===== src/rtl/pwm_counter.sv =====
// PWM timebase: prescaled 12-bit phase counter with sleep and oscillator wake-up delay.
// Feeds pwm_driver.counter_i and provides tick and period-start strobes.
module pwm_counter #(
  parameter logic [7:0] PRESCALE_DEFAULT = 8'd30,
  parameter logic [7:0] PRESCALE_MIN     = 8'd3,
  parameter int         WAKE_CYCLES      = 500
) (
  input  logic        clk_i,
  input  logic        rst_i,
  input  logic [7:0]  prescale_i,
  input  logic        prescale_we_i,
  input  logic        sleep_i,
  output logic [11:0] counter_o,
  output logic        tick_o,
  output logic        cycle_start_o,
  output logic        running_o,
  output logic [7:0]  prescale_o
);

  localparam int                WAKE_W    = $clog2(WAKE_CYCLES) + 1;
  localparam logic [WAKE_W-1:0] WAKE_LOAD = WAKE_W'(WAKE_CYCLES - 1);
  localparam logic [WAKE_W-1:0] WAKE_ONE  = WAKE_W'(1);

  typedef enum logic [1:0] {
    ST_SLEEP = 2'd0,
    ST_WAKE  = 2'd1,
    ST_RUN   = 2'd2
  } state_e;

  state_e            state_q, state_d;
  logic [7:0]        prescale_q, prescale_d;
  logic [11:0]       counter_q, counter_d;
  logic [7:0]        div_cnt_q, div_cnt_d;
  logic [WAKE_W-1:0] wake_cnt_q, wake_cnt_d;
  logic              tick_q, tick_d;
  logic              cycle_start_q, cycle_start_d;
  logic              running_q, running_d;

  always_comb begin
    state_d       = state_q;
    prescale_d    = prescale_q;
    counter_d     = counter_q;
    div_cnt_d     = div_cnt_q;
    wake_cnt_d    = wake_cnt_q;
    tick_d        = 1'b0;
    cycle_start_d = 1'b0;
    running_d     = running_q;

    case (state_q)
      ST_SLEEP: begin
        counter_d = 12'd0;
        div_cnt_d = 8'd0;
        running_d = 1'b0;
        // The divider is only reprogrammed while stopped, so a period never mixes rates.
        if (prescale_we_i) begin
          prescale_d = (prescale_i < PRESCALE_MIN) ? PRESCALE_MIN : prescale_i;
        end
        if (!sleep_i) begin
          state_d    = ST_WAKE;
          wake_cnt_d = WAKE_LOAD;
        end
      end

      ST_WAKE: begin
        if (sleep_i) begin
          state_d   = ST_SLEEP;
          running_d = 1'b0;
        end else if (wake_cnt_q == '0) begin
          state_d       = ST_RUN;
          counter_d     = 12'd0;
          div_cnt_d     = 8'd0;
          cycle_start_d = 1'b1;
          running_d     = 1'b1;
        end else begin
          wake_cnt_d = wake_cnt_q - WAKE_ONE;
        end
      end

      ST_RUN: begin
        if (sleep_i) begin
          state_d   = ST_SLEEP;
          counter_d = 12'd0;
          div_cnt_d = 8'd0;
          running_d = 1'b0;
        end else if (div_cnt_q == prescale_q) begin
          div_cnt_d     = 8'd0;
          counter_d     = counter_q + 12'd1;
          tick_d        = 1'b1;
          cycle_start_d = (counter_q == 12'hFFF);
        end else begin
          div_cnt_d = div_cnt_q + 8'd1;
        end
      end

      default: begin
        state_d   = ST_SLEEP;
        counter_d = 12'd0;
        div_cnt_d = 8'd0;
        running_d = 1'b0;
      end
    endcase
  end

  always_ff @(posedge clk_i) begin
    if (rst_i) begin
      state_q       <= ST_SLEEP;
      prescale_q    <= PRESCALE_DEFAULT;
      counter_q     <= 12'd0;
      div_cnt_q     <= 8'd0;
      wake_cnt_q    <= '0;
      tick_q        <= 1'b0;
      cycle_start_q <= 1'b0;
      running_q     <= 1'b0;
    end else begin
      state_q       <= state_d;
      prescale_q    <= prescale_d;
      counter_q     <= counter_d;
      div_cnt_q     <= div_cnt_d;
      wake_cnt_q    <= wake_cnt_d;
      tick_q        <= tick_d;
      cycle_start_q <= cycle_start_d;
      running_q     <= running_d;
    end
  end

  assign counter_o     = counter_q;
  assign tick_o        = tick_q;
  assign cycle_start_o = cycle_start_q;
  assign running_o     = running_q;
  assign prescale_o    = prescale_q;

endmodule


===== config.mk =====
export PLATFORM = asap7
export DESIGN_NAME = pwm_counter
export DESIGN_NICKNAME = d
export VERILOG_FILES = /design/src/rtl/pwm_counter.sv
export SDC_FILE = /design/constraint.sdc
export NUM_CORES = 1
export LEC_CHECK = 0
export BUFFER_PORTS_ARGS = -buffer_cell BUFx2_ASAP7_75t_R
export CAP_MARGIN = 20
export CORE_MARGIN = 1
export CORE_UTILIZATION = 62
export CORNER = TC
export CTS_CLUSTER_SIZE = 25
export DETAILED_ROUTE_END_ITERATION = 8
export HOLD_SLACK_MARGIN = 2.0
export PLACE_DENSITY_LB_ADDON = 0.25
export SYNTH_ARGS = -nofsm -noshare
export SYNTH_HDL_FRONTEND = slang
export SYNTH_SLANG_ARGS = --single-unit

===== constraint.sdc =====
# times in ps, capacitances in fF
create_clock -name clk_i -period 700 [get_ports clk_i]
set_clock_uncertainty 20 [all_clocks]
set_input_delay 70 -clock clk_i [delete_from_list [all_inputs] [get_ports clk_i]]
set_output_delay 70 -clock clk_i [all_outputs]
set_load 5 [all_outputs]

[Yosys cells after proc, flatten, opt, wreduce, memory -nomap -nowiden]
Cells that the tools add are included.
Storage, ports and cells
  flip-flop bits (word level): 43
  bits of input ports: 12
  output and inout port bits: 23
  logic and storage cells: 64
Operators by class
  add/sub/neg operators: 3
  $lt $le $gt $ge: 1
  equal/unequal tests: 11
  muxes and demuxes: 30
  bitwise logic cells: 1
  reductions and logical operators: 10
Operators by type and width (count)
  $mux 12: 4
  $mux 8: 5
  $mux 10: 3
  $pmux 12 s2: 1
  $pmux 10 s2: 1
  $pmux 8 s2: 1
  $add 12x1->12 const B: 1
  $eq 12x12->1 const B: 1
  $logic_not 10->1: 1
  $ne 2x2->1 const B: 5
  $sub 10x1->10 const B: 1
  $add 8x1->8 const B: 1
  $eq 8x8->1: 1
  $lt 8x2->1 const B: 1
  $mux 1: 8
  $mux 2: 4
  $ne 3x3->1 const B: 2
  $pmux 2 s3: 1
  $reduce_and 2->1: 3
  $reduce_and 3->1: 2
  $pmux 1 s2: 2
  $reduce_and 4->1: 1
  $reduce_or 3->1: 1
  $eq 2x1->1 const B: 1
  other kinds (4): 4

[Depth between registers and ports, before layout]
Gate-level depths: netlist (run 1).
  depth after elaboration: 4
  gate-level depth with buffers: 8
  gate-level depth less buffers: 5

[Worst setup path after synthesis (run 1)]
Ideal clock, no wire load.
  path kind: input -> register
  start point: input port rst_i
  end point: register counter_q[6], in the netlist counter_o[6]
  library setup time: 19.2 ps
  arrival time: 267.4 ps
  required time: 660.8 ps
  slack: 393.4 ps
  cell stages on the path: 7
  buffers on the path: 3
  cell sequence: BUFx2 OR4x1 BUFx3 AO21x1 NAND2x1 BUFx3 OA22x2
RTL lines
  from (decl): line 9  | input logic rst_i,
  to (signal assigned): line 117  | counter_q <= counter_d;
  to (decl): line 32  | logic [11:0] counter_q, counter_d;

[Final worst setup path (run 1)]
  start point: register state_q[0]
  end point: register counter_q[5], in the netlist counter_o[5]
Between the ends
  longest elaborated chain between the ends: 3
  elaborated cells on any way between the ends: 7
  those cells by class: eq/ne: 5; mux: 1; reduce/logical: 1
RTL lines
  from (decl): line 30  | state_e state_q, state_d;
  from (signal assigned): line 115  | state_q <= state_d;
  $eq 2x2->1 or $eq 2x1->1 (tied branches): line 49  | case (state_q)
  $ne 3x3->1 (no source line) or $ne 2x2->1 (tied branches)
  $reduce_and 3->1 (no source line)
Several ways; a longest one is shown, not always the timed one.
A chain may end at the register's enable or synchronous reset.

==> impl_metrics.csv, run 1 <==
group,metric,value,unit
outcome,outcome,"finished, final reports clean",
pwr,powerDensity,3800,nW/um^2
clock_tree,cts_max_level,2,
critical_path,critical_path.top_delay_family,"simple AND/OR/NAND/NOR gates",
timing,fmax,2880,MHz
clock_tree,cts_setup_buffers,0,
global_routing,use_m4,3.23,%
critical_path,critPathSlowestCell,"DFFHQNx1",
clock_tree,cts_resized,0,
synth,netlist_instances,262,
pwr,ir_drop,0.921,mV
timing,fin_crit,347,ps
routing,wl,565,um
synth,synth_top_area_cell,"DFFHQNx1",
synth,synth.most_common_cell,"DFFHQNx1",
critical_path,cp_max_fo,13,
synth,synth-async-reset-ratio,0,%
floorplanning,num_io_pins,35,
synth,synth_commonest_cells,"DFFHQNx1 (43), INVx1 (39), AO21x1 (17), NOR2x1 (16), NAND2x1 (14)",
timing,setup_violations,0,
critical_path,worstSetupPathType,"reg -> reg",
clock_tree,clk_latency,56,ps
routing,drc,0,
pwr,power,0.000141,W
critical_path,path_cells,"INVx2, OR4x1, AO21x1, NAND2x1, OA22x2",
routing,first_iter_violations,27,
critical_path,required,726,ps
synth,yosysSeqAreaShare,37.6,%
floorplanning,num_rows,26,
finish,n_antenna_cell,0,
synth,synth_nets,274,
timing,rsz0062_at_grt,"false",
routing,num_vias,2343,
floorplanning,die-area,87.2,um^2
floorplanning,die_x,9.34,um
routing,ant_nets,0,
global_routing,use_m3,16.5,%
timing,slew-limit-headroom,66.4,%
global_routing,grt_start_max_net_pins,18,
global_routing,grt_pass1_wl,932,um
synth,synth_warnings,1,
synth,synth_top_area_share,37.6,%
floorplanning,core_area,51.2,um^2
clock_tree,cts_tree,"done",
finish,areaGrowthSynthToFinish,11.5,%
critical_path,end_kind,"register",
run,maxCapViolations,0,
timing,fin_ws,353,ps
timing,tightest_slew,108,ps
critical_path,cp_num_buf_inv,1,
timing,slew_viol_final,0,
synth,syn_avg_cell_area,0.127,um^2
clock_tree,cts_root_buffer,"BUFx2",
critical_path,worstPathArrival,373,ps
timing,tns,0,ps
timing,fin_crit_sh,49.6,%
finish,drive_gt1_share,36.7,%
min_path,hold_class,"in -> reg",
routing,wl_per_cell,1.63,um
routing,dr.pass1.iters,3,
pwr,leakagePower,32.3,nW
clock_tree,cts_buffer_depth,2,
placed_design,place_ws,330,ps
global_routing,overflow,0,
global_routing,grtUsagem2,17.4,%
floorplanning,start_util,65.2,%
placed_design,place.detailed.hpwl,428,um
clock_tree,numCtsBuffers,5,
finish,num-nets-final,305,
placed_design,io_buffers,34,
global_routing,top_usage_layer,"M2",
clock_tree,hold_buffers,0,
synth,synth_area,33.4,um^2
synth,synth_ff_type,"DFFHQNx1",
routing,vias_per_cell,6.77,
synth,synthTopCellsByArea,"DFFHQNx1 (38%), INVx1 (5.1%), XNOR2x2 (4.8%)",
floorplanning,dieHeight,9.34,um
clock_tree,clock-sinks,43,
clock_tree,clkSlewWorstSetupHoldPaths,42,ps
synth,synthDistinctLibCells,34,
critical_path,max_stage_delay,85,ps
global_routing,grt.total_usage,8.16,%
placed_design,gp_congestion,0.525,
global_routing,grt_pass1_vias,2212,
synth,ys_seq_elements,43,
timing,hold_viol_final,0,
critical_path,startpoint_type,"register",
==> cell families (layout without fill, tap and decap cells) <==
family,Yosys count,after routing,synth area share [%]
flops,43,43,37.6
xor+xnor,10,10,4.80
simple gates,94,94,27.1
buf+inv,51,83,8.17
compound gates,64,64,22.4
==> per-stage QoR <==
step,area [um^2],cells,hold slack [ps],utilization (%)
6_report,37.2,346,20.7,72.8
5_1_grt,37.2,346,17.8,72.8
4_1_cts,37.2,346,20.0,72.8
3_5_place_dp,36.5,338,45.0,71.3
3_3_place_gp,36.5,338,45.3,71.3
2_1_floorplan,33.4,262,42.1,-
==> per-layer routing <==
| layer | wire length (um) | share of wire (%) |
|---|---|---|
| M7 | 0 | 0 |
| M5 | 16 | 2.8 |
| M4 | 44 | 7.8 |
| M2 | 221 | 39 |
| M6 | 0 | 0 |
| M3 | 283 | 50 |
==> final timing paths <==
| kind | startpoint | end | slack, ps | cells past startpoint |
|---|---|---|---|---|
| min | sleep_i | cycle_start_o | 21 | 3 |
| min reg2reg | counter_o[0] | counter_o[0] | 45 | 1 |
| max | state_q[0] | counter_o[5] | 353 | 5 |
| max reg2reg | state_q[0] | counter_o[5] | 353 | 5 |
==> where the power goes <==
| group | switching, W | internal [W] |
|---|---|---|
| registers | 0.00000314 | 0.0000751 |
| logic | 0.0000124 | 0.0000101 |
| clock network | 0.0000243 | 0.0000164 |
| total | 0.0000398 | 0.000102 |
==> placed cells by master, fill, tap and decap left out, types with 10 or more instances in the layout <==
cell type,netlist,final
DFFHQNx1,43,43
INVx1,39,39
BUFx2,6,39
AO21x1,17,17
NOR2x1,16,16
NAND2x1,14,14
AND2x2,13,13
OR2x2,12,12
XNOR2x2,10,10
==> area by class of cell <==
type | instances | area [um^2]
Clock buffer | 7 | 0.685
Clock inverter | 1 | 0.0729
Fill cell | 281 | 13.9
Inverter | 41 | 1.82
Multi-Input combinational cell | 168 | 18.1
Sequential cell | 43 | 12.5
Tap cell | 52 | 1.52
Timing Repair Buffer | 34 | 2.48
==> worst min-delay path, delay by kind of cell <==
| kind | cells | cell delay, ps |
|---|---|---|
| simple gates | 1 | 8 |
| compound gates | 1 | 22 |
| buf+inv | 1 | 18 |
==> sequential cells by signal (all words and copies together), names as in the netlist <==
register / cells
counter_o: 12
cycle_start_o: 1
div_cnt_q: 8
prescale_o: 8
running_o: 1
state_q: 2
tick_o: 1
wake_cnt_q: 10
Note: power is estimated with default switching activity, not from simulation.
==> run 2: changes to the inputs <==
--- a/config.mk
+++ b/config.mk
@@ -8,7 +8,7 @@
 export BUFFER_PORTS_ARGS = -buffer_cell BUFx2_ASAP7_75t_R
 export CAP_MARGIN = 20
 export CORE_MARGIN = 1
-export CORE_UTILIZATION = 62
+export CORE_UTILIZATION = 52
 export CORNER = TC
 export CTS_CLUSTER_SIZE = 25
 export DETAILED_ROUTE_END_ITERATION = 8
==> constraint.sdc (replaced) <==
# times in ps, capacitances in fF
create_clock -name clk_i -period 310 [get_ports clk_i]
set_clock_uncertainty 20 [all_clocks]
set_input_delay 31 -clock clk_i [delete_from_list [all_inputs] [get_ports clk_i]]
set_output_delay 31 -clock clk_i [all_outputs]
set_load 5 [all_outputs]
==> run 2 against run 1 <==
- clock-buffer cell count up 1
- via count increased by 7.4%
- critical path depth stayed put
- die area increased by 15%
- routed wire length grew 13%
- sequential power increased by 120%
- final cell count increased by 12%
- critical path type unchanged
==> impl_metrics.csv, run 2 (synthesis results as in run 1) <==
group,metric,value,unit
finish,areaGrowthSynthToFinish,20.7,%
pwr,p_clk_share,25.9,%
routing,ant_nets,0,
global_routing,grt_start_max_net_pins,15,
critical_path,startpoint_type,"register",
routing,num_vias,2517,
timing,hold_ws,4.36,ps
clock_tree,cts_root_buffer,"BUFx2",
floorplanning,die-area,100,um^2
global_routing,overflow,0,
pwr,power.switching,0.0000896,W
clock_tree,clk_latency,55,ps
clock_tree,cts_setup_buffers,0,
critical_path,end_kind,"register",
placed_design,place.detailed.hpwl,463,um
routing,highest_layer,"M5",
global_routing,grt.total_usage,8.20,%
clock_tree,numCtsBuffers,5,
routing,drc,0,
clock_tree,clock-sinks,43,
finish,seq_area,12.5,um^2
placed_design,io_buffers,34,
pwr,ir_drop,2.25,mV
finish,final_cell_mix,"BUFx2 (58), DFFHQNx1 (43), INVx1 (39)",
critical_path,cp_max_fo,11,
finish,n_antenna_cell,0,
timing,setup_violations,0,
min_path,hold_class,"in -> reg",
placed_design,dp_cells,363,
critical_path,required,333,ps
finish,num-nets-final,342,
critical_path,max_stage_delay,70,ps
timing,fmax,3300,MHz
clock_tree,cts_tree,"done",
routing,first_iter_violations,64,
finish,multi_input_area,18.1,um^2
critical_path,path_cells,"XNOR2x2, AND4x1, AO21x1, AND5x1, OA22x2",
pwr,pwr-share-comb,19.8,%
placed_design,gp_congestion,0.536,
pwr,leakagePower,36.4,nW
timing,tns,0,ps
floorplanning,dieHeight,10.0,um
timing,tightest_slew,114,ps
pwr,internal_power,0.000231,W
clock_tree,cts_buffer_depth,2,
clock_tree,clkSlewWorstSetupHoldPaths,39,ps
timing,slew_viol_final,0,
routing,dr.pass1.iters,3,
floorplanning,num_rows,29,
global_routing,grt_pass1_vias,2400,
finish,fillers,314,
finish,instances_no_fill,389,
finish,postLayoutCellArea,40.3,um^2
finish,layout_commonest_cell,"BUFx2",
routing,wl,637,um
pwr,power,0.000321,W
clock_tree,cts_max_level,2,
pwr,swShare,27.9,%
critical_path,worstPathArrival,326,ps
routing,vias_per_cell,6.47,
routing,route.m4.wl,49,um
routing,m3_length,312,um
timing,slew-limit-headroom,64.5,%
timing,hold_viol_final,0,
floorplanning,die_x,10.0,um
timing,rsz0062_at_grt,"false",
floorplanning,core_area,62.2,um^2
routing,wl_m2,250,um
floorplanning,num_io_pins,35,
pwr,seqPwrFrac,54.3,%
run,maxCapViolations,0,
critical_path,critical_path.top_delay_family,"simple AND/OR/NAND/NOR gates",
pwr,powerDensity,7970,nW/um^2
routing,wl_per_cell,1.64,um
finish,largest_reg_flops,12,
finish,drive_gt1_share,43.8,%
clock_tree,cts_resized,0,
critical_path,cp_num_buf_inv,0,
critical_path,worstSetupPathType,"reg -> reg",
floorplanning,start_util,53.7,%
timing,fin_crit,303,ps
outcome,outcome,"finished, final reports clean",
placed_design,placed_cell_area,38.3,um^2
timing,fin_crit_sh,97.7,%
global_routing,grt_pass1_wl,1060,um
critical_path,critPathSlowestCell,"DFFHQNx1",
==> run 2: worst paths after layout <==
check	startpoint	to	slack [ps]	cells after the start
hold / removal	prescale_i[0]	prescale_o[0]	4	5
setup / recovery	prescale_o[7]	counter_o[4]	7	5
setup reg to reg	prescale_o[7]	counter_o[4]	7	5
hold reg to reg	running_o	running_o	46	2
==> run 2: power groups by stage <==
stage / logic, W / clock network, W / registers, W
after floorplan: 0.0000447 / 0 / 0.000183
after global placement: 0.0000591 / 0 / 0.000182
after detailed placement: 0.0000594 / 0 / 0.000182
after CTS: 0.0000633 / 0.0000854 / 0.000174
after global routing: 0.0000662 / 0.0000895 / 0.000175
final: 0.0000635 / 0.0000832 / 0.000174
==> run 2: tightest hold or removal path: stages <==
cell     delay (ps)
BUFx2            15
BUFx2            18
INVx1             8
AO221x1          22
INVx1             7
==> run 2: final cells by class <==
class / instances / area share, %
Tap cell: 58 / 4.20
Inverter: 41 / 4.52
Multi-Input combinational cell: 168 / 45.0
Timing Repair Buffer: 71 / 13.5
Clock buffer: 8 / 1.66
Sequential cell: 43 / 31.1
==> run 2: repair_timing <==
item                                    in CTS  in global routing
endpoints found under the setup margin       0                  0
hold endpoints to repair                    15                  0
hold buffers                                18                  0
==> run 2: metal layers <==
metal | vias to the layer above | global-route usage, %
M1 | 1029 | -
M2 | 1338 | 17.7
M3 | 120 | 16.6
M4 | 30 | 2.61
M5 | 0 | 2.81
M6 | 0 | 0
M7 | - | 0
==> run 2: stage by stage <==
| stage | worst slack, ps | utilization [%] |
|---|---|---|
| 3_5_place_dp | 12.4 | 61.6 |
| 5_1_grt | 2.13 | 64.8 |
| 6_report | 7.19 | 64.8 |
| 2_1_floorplan | 13.9 | - |
| 3_3_place_gp | 18.0 | 61.6 |
| 4_1_cts | 10.3 | 64.8 |
==> run 3: changes to the inputs <==
--- a/config.mk
+++ b/config.mk
@@ -7,6 +7,7 @@
 export LEC_CHECK = 0
 export BUFFER_PORTS_ARGS = -buffer_cell BUFx2_ASAP7_75t_R
 export CAP_MARGIN = 20
+export CORE_ASPECT_RATIO = 1.25
 export CORE_MARGIN = 1
 export CORE_UTILIZATION = 52
 export CORNER = TC
==> run 3 against run 2 <==
- die area rose by 0.22%
- critical path type unchanged
- sequential cell count unchanged
- routed wire length down 6.0%
- clock power rose by 4.7%
- via count fell by 3.4%
- non-clock buffer count is 7 lower
==> impl_metrics.csv, run 3 (synthesis results as in run 1) <==
group,metric,value,unit
outcome,outcome,"finished, final reports clean",
critical_path,path_cells,"XNOR2x2, AND4x1, AO21x1, AND5x1, OA22x2",
clock_tree,clock-sinks,43,
timing,fin_crit_sh,96.9,%
critical_path,cp_max_fo,11,
placed_design,gp_congestion,0.549,
finish,layout_commonest_cell,"BUFx2",
clock_tree,cts_resized,0,
clock_tree,cts_buffer_depth,2,
finish,final_cell_mix,"BUFx2 (54), DFFHQNx1 (43), INVx1 (39)",
critical_path,cp_num_buf_inv,0,
global_routing,grt_pass1_wl,1010,um
routing,num_vias,2431,
routing,wl_m2,242,um
clock_tree,clk_latency,54,ps
finish,seq_area,12.5,um^2
routing,wl_per_cell,1.55,um
global_routing,overflow,0,
placed_design,io_buffers,34,
min_path,min-delay-start,"prescale_i[0]",
floorplanning,dieHeight,11.0,um
critical_path,critPathSlowestCell,"DFFHQNx1",
min_path,hold_class,"in -> reg",
critical_path,worstPathArrival,327,ps
clock_tree,cts_max_level,2,
placed_design,place_ws,9.78,ps
critical_path,critical_path.top_delay_family,"simple AND/OR/NAND/NOR gates",
finish,drive_gt1_share,42.4,%
timing,slew-limit-headroom,65.5,%
routing,vias_per_cell,6.28,
floorplanning,die-area,100,um^2
finish,num-nets-final,335,
timing,slew_viol_final,0,
run,maxCapViolations,0,
finish,fillers,336,
timing,setup_violations,0,
floorplanning,num_rows,32,
critical_path,end_kind,"register",
finish,areaGrowthSynthToFinish,19.6,%
timing,fmax,3330,MHz
floorplanning,core_area,61.6,um^2
clock_tree,numCtsBuffers,5,
critical_path,startpoint,"div_cnt_q[5]",
floorplanning,num_io_pins,35,
global_routing,grt.total_usage,7.64,%
pwr,leakagePower,35.5,nW
timing,tns,0,ps
clock_tree,cts_root_buffer,"BUFx2",
critical_path,worstSetupPathType,"reg -> reg",
critical_path,startpoint_type,"register",
floorplanning,start_util,54.2,%
floorplanning,die_x,9.17,um
routing,route.m4.wl,35,um
timing,hold_ws,4.82,ps
critical_path,required,337,ps
pwr,ir_drop,1.89,mV
finish,multi_input_area,18.1,um^2
routing,first_iter_violations,26,
timing,rsz0062_at_grt,"false",
routing,ant_nets,0,
timing,fin_crit,300,ps
critical_path,max_stage_delay,77,ps
placed_design,place.detailed.hpwl,455,um
routing,drc,0,
critical_path,r2r_start,"div_cnt_q[5]",
pwr,powerDensity,8100,nW/um^2
finish,n_antenna_cell,0,
timing,hold_viol_final,0,
global_routing,grt_pass1_vias,2322,
clock_tree,clkSlewWorstSetupHoldPaths,38,ps
global_routing,grt_start_max_net_pins,17,
timing,fin_ws,9.52,ps
clock_tree,cts_tree,"done",
finish,largest_reg_flops,12,
routing,wl,599,um
routing,m3_length,305,um
timing,tightest_slew,110,ps
routing,dr.pass1.iters,4,
==> run 3: changes by cell type in the layout (fill, tap and decap cells not counted), sizes merged <==
cell  change
BUF       -8
==> run 3: per-stage QoR <==
step           utilization (%)  power (W)  area [um^2]  instances
6_report                  64.8   0.000323         39.9        387
5_1_grt                   64.8   0.000332         39.9        387
4_1_cts                   64.7   0.000323         39.8        386
3_5_place_dp              61.9   0.000240         38.1        365
3_3_place_gp              61.9   0.000240         38.1        365
2_1_floorplan                -   0.000227         33.4        262
==> run 3: worst paths after layout <==
path | end | slack [ps] | cells after the start
setup / recovery | counter_o[4] | 10 | 5
hold reg to reg | running_o | 45 | 2
setup reg to reg | counter_o[4] | 10 | 5
hold / removal | prescale_o[0] | 5 | 5
==> run 3: per-layer routing <==
layer / up-vias / share of wire, % / GRT usage (%)
M6: 0 / 0 / 0
M1: 1014 / - / -
M4: 20 / 5.8 / 2.44
M3: 113 / 51 / 16.2
M7: - / 0 / 0
M2: 1284 / 40 / 16.1
M5: 0 / 2.7 / 2.17
==> run 3: what timing repair did <==
item                      in CTS  in global routing
setup buffers                  0                  0
hold endpoints to repair      17                  1
hold buffers                  14                  1
==> run 3: worst min-delay path, stage by stage <==
cell	delay, ps
BUFx2	15
BUFx2	18
INVx1	7
AO221x1	21
INVx1	7
==> run 3: final cells by class <==
class / count / share of cell area [%]
Clock buffer: 7 / 1.72
Inverter: 41 / 4.57
Multi-Input combinational cell: 168 / 45.4
Sequential cell: 43 / 31.4
Tap cell: 64 / 4.67
Timing Repair Buffer: 64 / 12.2
==> run 3: power by group <==
group	leakage, nW	switching [W]	total, W	internal (W)
clock	0.784	0.0000512	0.0000871	0.0000359
sequential	9.52	0.00000515	0.000175	0.000170
combinational	25.2	0.0000320	0.0000614	0.0000294
total	35.5	0.0000883	0.000323	0.000235
